<file path="src/rtl/adder_arbiter.sv">
// adder_arbiter: round-robin arbiter sharing one external registered 4-bit adder between two requesters
// ports: clk, rst (async, active-high)
//        req0/req1: valid, a, b in; ready out (operand handshake, accepted in IDLE only)
//        rsp0/rsp1: valid out, ready in; rsp_s/rsp_c shared result
//        add_a/add_b out, add_s/add_c in: link to the shared registered adder
//        busy: high whenever the FSM is not IDLE
module adder_arbiter (
  input  logic       clk,
  input  logic       rst,
  input  logic       req0_valid,
  input  logic [3:0] req0_a,
  input  logic [3:0] req0_b,
  output logic       req0_ready,
  input  logic       req1_valid,
  input  logic [3:0] req1_a,
  input  logic [3:0] req1_b,
  output logic       req1_ready,
  output logic       rsp0_valid,
  input  logic       rsp0_ready,
  output logic       rsp1_valid,
  input  logic       rsp1_ready,
  output logic [3:0] rsp_s,
  output logic       rsp_c,
  output logic [3:0] add_a,
  output logic [3:0] add_b,
  input  logic [3:0] add_s,
  input  logic       add_c,
  output logic       busy
);
  typedef enum logic [1:0] {IDLE, ISSUE, CAPTURE, RESP} state_t;
  state_t state, next;
  logic last_grant, grant, pick, accept, done;
  always_comb begin
    pick = (req0_valid && req1_valid) ? !last_grant : req1_valid;
    accept = state == IDLE && (req0_valid || req1_valid);
    done = state == RESP && (grant ? rsp1_ready : rsp0_ready);
    next = state == IDLE ? (accept ? ISSUE : IDLE) :
           state == ISSUE ? CAPTURE :
           state == CAPTURE ? RESP :
           done ? IDLE : RESP;
    // ready is combinational, so it is masked while reset holds the FSM in IDLE
    req0_ready = accept && !pick && !rst;
    req1_ready = accept && pick && !rst;
    rsp0_valid = state == RESP && !grant;
    rsp1_valid = state == RESP && grant;
    busy = state != IDLE;
  end
  always_ff @(posedge clk or posedge rst)
    if (rst) begin
      state <= IDLE;
      last_grant <= 1'b1;
      grant <= 1'b0;
      add_a <= '0;
      add_b <= '0;
      rsp_s <= '0;
      rsp_c <= 1'b0;
    end else begin
      state <= next;
      if (accept) begin
        grant <= pick;
        last_grant <= pick;
        add_a <= pick ? req1_a : req0_a;
        add_b <= pick ? req1_b : req0_b;
      end
      if (state == CAPTURE) begin
        rsp_s <= add_s;
        rsp_c <= add_c;
      end
    end
endmodule

</file>
<file path="config.mk">
export PLATFORM = ihp-sg13g2
export DESIGN_NAME = adder_arbiter
export DESIGN_NICKNAME = d
export VERILOG_FILES = /design/src/rtl/adder_arbiter.sv
export SDC_FILE = /design/constraint.sdc
export NUM_CORES = 1
export LEC_CHECK = 0
export BUFFER_PORTS_ARGS = -buffer_cell sg13g2_buf_2
export CAP_MARGIN = 20
export CORE_AREA = 18 18 81 84
export CTS_BUF_LIST = sg13g2_buf_8
export CTS_CLUSTER_SIZE = 8
export DETAILED_ROUTE_END_ITERATION = 6
export DIE_AREA = 0 0 99 102
export GPL_ROUTABILITY_DRIVEN = 0
export PLACE_DENSITY = 0.79
export SYNTH_ARGS = -nofsm -noshare
export SYNTH_HDL_FRONTEND = slang
export SYNTH_SLANG_ARGS = --single-unit
</file>
<file path="constraint.sdc">
create_clock -name clk -period 0.89 [get_ports clk]
set_clock_uncertainty 0.2 [all_clocks]
set_input_delay 0.1335 -clock clk [delete_from_list [all_inputs] [get_ports clk]]
set_output_delay 0.1335 -clock clk [all_outputs]
set_load 0.01 [all_outputs]
</file>
==> flow_metrics.env <==
export IMPL_status="finished with violations"
export IMPL_violations="negative hold slack, negative setup slack"
export IMPL_p_sw_share_pct=26.0
export IMPL_num_rows=17
export IMPL_drtPass1Iterations=4
export IMPL_drv_fanout=0
export IMPL_cellLeakagePower_nw=118
export IMPL_tns_ns=-3.23
export IMPL_power_frac_clock_pct=18.3
export IMPL_layout_drive_gt1_share_pct=39.5
export IMPL_die_area_um2=10100
export IMPL_layout_common_cells="buf_2, buf_1, nand4_1, dfrbpq_1, o21ai_1"
export IMPL_final_net_count=198
export IMPL_ios=45
export IMPL_cpMaxStageDelayCell="dfrbpq_1"
export IMPL_end_kind="output port"
export IMPL_drtIter0Drc=78
export IMPL_place_ws_ns=-0.100
export IMPL_ys_ff_latch=17
export IMPL_crit_fanout=3
export IMPL_placed_cell_area_um2=2130
export IMPL_seq_power_share_pct=46.6
export IMPL_drc_errors=0
export IMPL_fmax_mhz=899
export IMPL_cts_root_buf="buf_8"
export IMPL_grt_pass1_wl_um=6580
export IMPL_worst_setup_path_type="flip-flop to output port"
export IMPL_crit_chain="nor2_2 -> buf_2 -> nand3_1 -> nor2_2 -> buf_2"
export IMPL_yosys_area_share_simple_pct=26.8
export IMPL_cts_clk_slew_worst_paths_ns=0.03
export IMPL_grt_setup_unrepaired="yes"
export IMPL_synth_compound_area_share_pct=7.85
export IMPL_vias_per_cell=5.62
export IMPL_antenna_cells=0
export IMPL_stdcell_count=172
export IMPL_hold_violations=2
export IMPL_wl_per_cell_um=25.1
export IMPL_die_h_um=102
export IMPL_synth_comb_area_leader="simple AND/OR/NAND/NOR gates"
export IMPL_timing_hold_ws_ns=-0.00247
export IMPL_nWellTaps=0
export IMPL_routed_wl_um=4310
export IMPL_final_area_um2=2480
export IMPL_cts_tree="done"
export IMPL_wl_metal3_um=1780
export IMPL_grt_antenna_before_repair=0
export IMPL_setup_violations_final=22
export IMPL_htreeDepth=2
export IMPL_grt_total_usage_pct=6.03
export IMPL_dp_cells=150
export IMPL_overflow=0
export IMPL_wl_metal4_um=76
export IMPL_power_mw=3.56
export IMPL_hpwl_um=3260
export IMPL_drtAntennaViolNets=0
export IMPL_synthMuxAreaShare_pct=5.95
export IMPL_area_delta_synth_final_pct=62.7
export IMPL_port_buffers=44
export IMPL_final_common_cell="buf_2"
export IMPL_routedLengthmetal2_um=2460
export IMPL_drv_cap=0
export IMPL_power_switching_mw=0.928
export IMPL_synthCells=86
export IMPL_slew_headroom_pct=93.5
export IMPL_ir_drop_uv=12700
export IMPL_grt_pass1_vias=968
export IMPL_die_x_um=99
export IMPL_worstPathArrival_ns=0.78
export IMPL_synth_area_per_cell_um2=17.7
export IMPL_clock_sinks=17
export IMPL_min_period_ns=1.11
export IMPL_clock_path_buffers=2
export IMPL_p_comb_share_pct=35.1
export IMPL_grt_max_degree=9
export IMPL_hold_buffers=9
export IMPL_synth_nets=113
export IMPL_post_synth_num_cell_types=19
export IMPL_slew_viol_final=0
export IMPL_tightest_slew_ns=0.164
export IMPL_postLayoutCoreUtil_pct=61.9
export IMPL_synth_seq_area_share_pct=54.6
export IMPL_startpoint_type="flip-flop"
export IMPL_synth_xor_area_share_pct=0
export IMPL_p_int_mw=2.63
export IMPL_p_per_area_nw_per_um2=1440
export IMPL_clock_latency_ns=0.14
export IMPL_min_path_type="primary input to flip-flop"
export IMPL_final_setup_worst_slack_ns=-0.222
export IMPL_cts_made_buffers=5
export IMPL_initial_core_util_pct=38.1
export IMPL_core_um2=4010
export IMPL_finalCritPeriodShare_pct=125
export IMPL_cp_required_ns=0.56
export IMPL_ys_warn_count=1
export IMPL_vias=967
export IMPL_max_stage_delay_ns=0.18
export IMPL_netlist_area_um2=1530
-- power by group through the flow --
| stage | logic [mW] | clock network, mW | registers [mW] |
|---|---|---|---|
| 2_1_floorplan | 0.501 | 0 | 1.70 |
| 3_3_place_gp | 1.09 | 0 | 1.64 |
| 3_5_place_dp | 1.11 | 0 | 1.66 |
| 4_1_cts | 1.17 | 0.658 | 1.66 |
| 5_1_grt | 1.34 | 0.701 | 1.70 |
| 6_report | 1.25 | 0.651 | 1.66 |
-- layout make-up --
type / count / area (um^2)
fill: 205 / 1530
timing repair buffer: 84 / 867
sequential: 17 / 835
multi-input combinational: 60 / 626
clock buffer: 5 / 118
inverter: 3 / 20.0
clock inverter: 3 / 16.3
-- logic make-up after synthesis --
group / count (synthesis)
AND/OR/NAND/NOR: 42
buffers and inverters: 9
AO/OA/AOI/OAI: 13
multiplexers: 5
flip-flops: 17
-- worst max-delay path, delay by kind of cell (launching register included) --
family | cells | cell delay (ns)
flops | 1 | 0.18
simple gates | 3 | 0.27
buf+inv | 2 | 0.19
-- Yosys cell counts (all sizes together) --
cell | instances | area [um^2]
dfrbpq | 17 | 833
nand4 | 16 | 174
o21ai | 11 | 99.8
nand3 | 10 | 90.7
buf | 6 | 58.1
mux2 | 5 | 90.7
nand2 | 5 | 39.9
nor2 | 5 | 43.5
inv | 3 | 16.3
nand2b | 3 | 32.7
and2 | 2 | 18.1
a21oi | 1 | 9.07
a22oi | 1 | 10.8
nor2b | 1 | 9.07
-- worst paths after layout --
check                                startpoint  depth (start not counted)                    to  slack, ns
setup / recovery             state[1]$_DFF_PP0_                          5            req0_ready      -0.22
max in group asynchronous                   rst                          3  add_a[2]$_DFFE_PP0P_       0.20
hold / removal                        req1_b[3]                          3  add_b[3]$_DFFE_PP0P_     -0.002
hold reg to reg            rsp_s[2]$_DFFE_PP0P_                          1  rsp_s[2]$_DFFE_PP0P_       0.12
setup reg to reg             state[1]$_DFF_PP0_                          7  add_b[1]$_DFFE_PP0P_      -0.21
min in group asynchronous                   rst                          3  add_a[3]$_DFFE_PP0P_       0.20
-- state kept, by name (all words and copies together) (netlist names) --
name        count
state           2
rsp_c           1
last_grant      1
add_a           4
grant           1
add_b           4
rsp_s           4
-- what timing repair did --
item,CTS,global route
gates resized for setup,1,6
setup buffers,3,3
pin swaps,1,12
hold endpoints to repair,10,1
setup endpoints to repair,20,22
-- layer usage --
layer / up-vias / track usage (%) / share of wire (%)
Metal5: - / 0 / 0
Metal4: 0 / 0 / 1.8
Metal3: 25 / 9.03 / 41
Metal2: 439 / 15.7 / 57
Metal1: 503 / - / -
(Power assumes the default switching activity.)
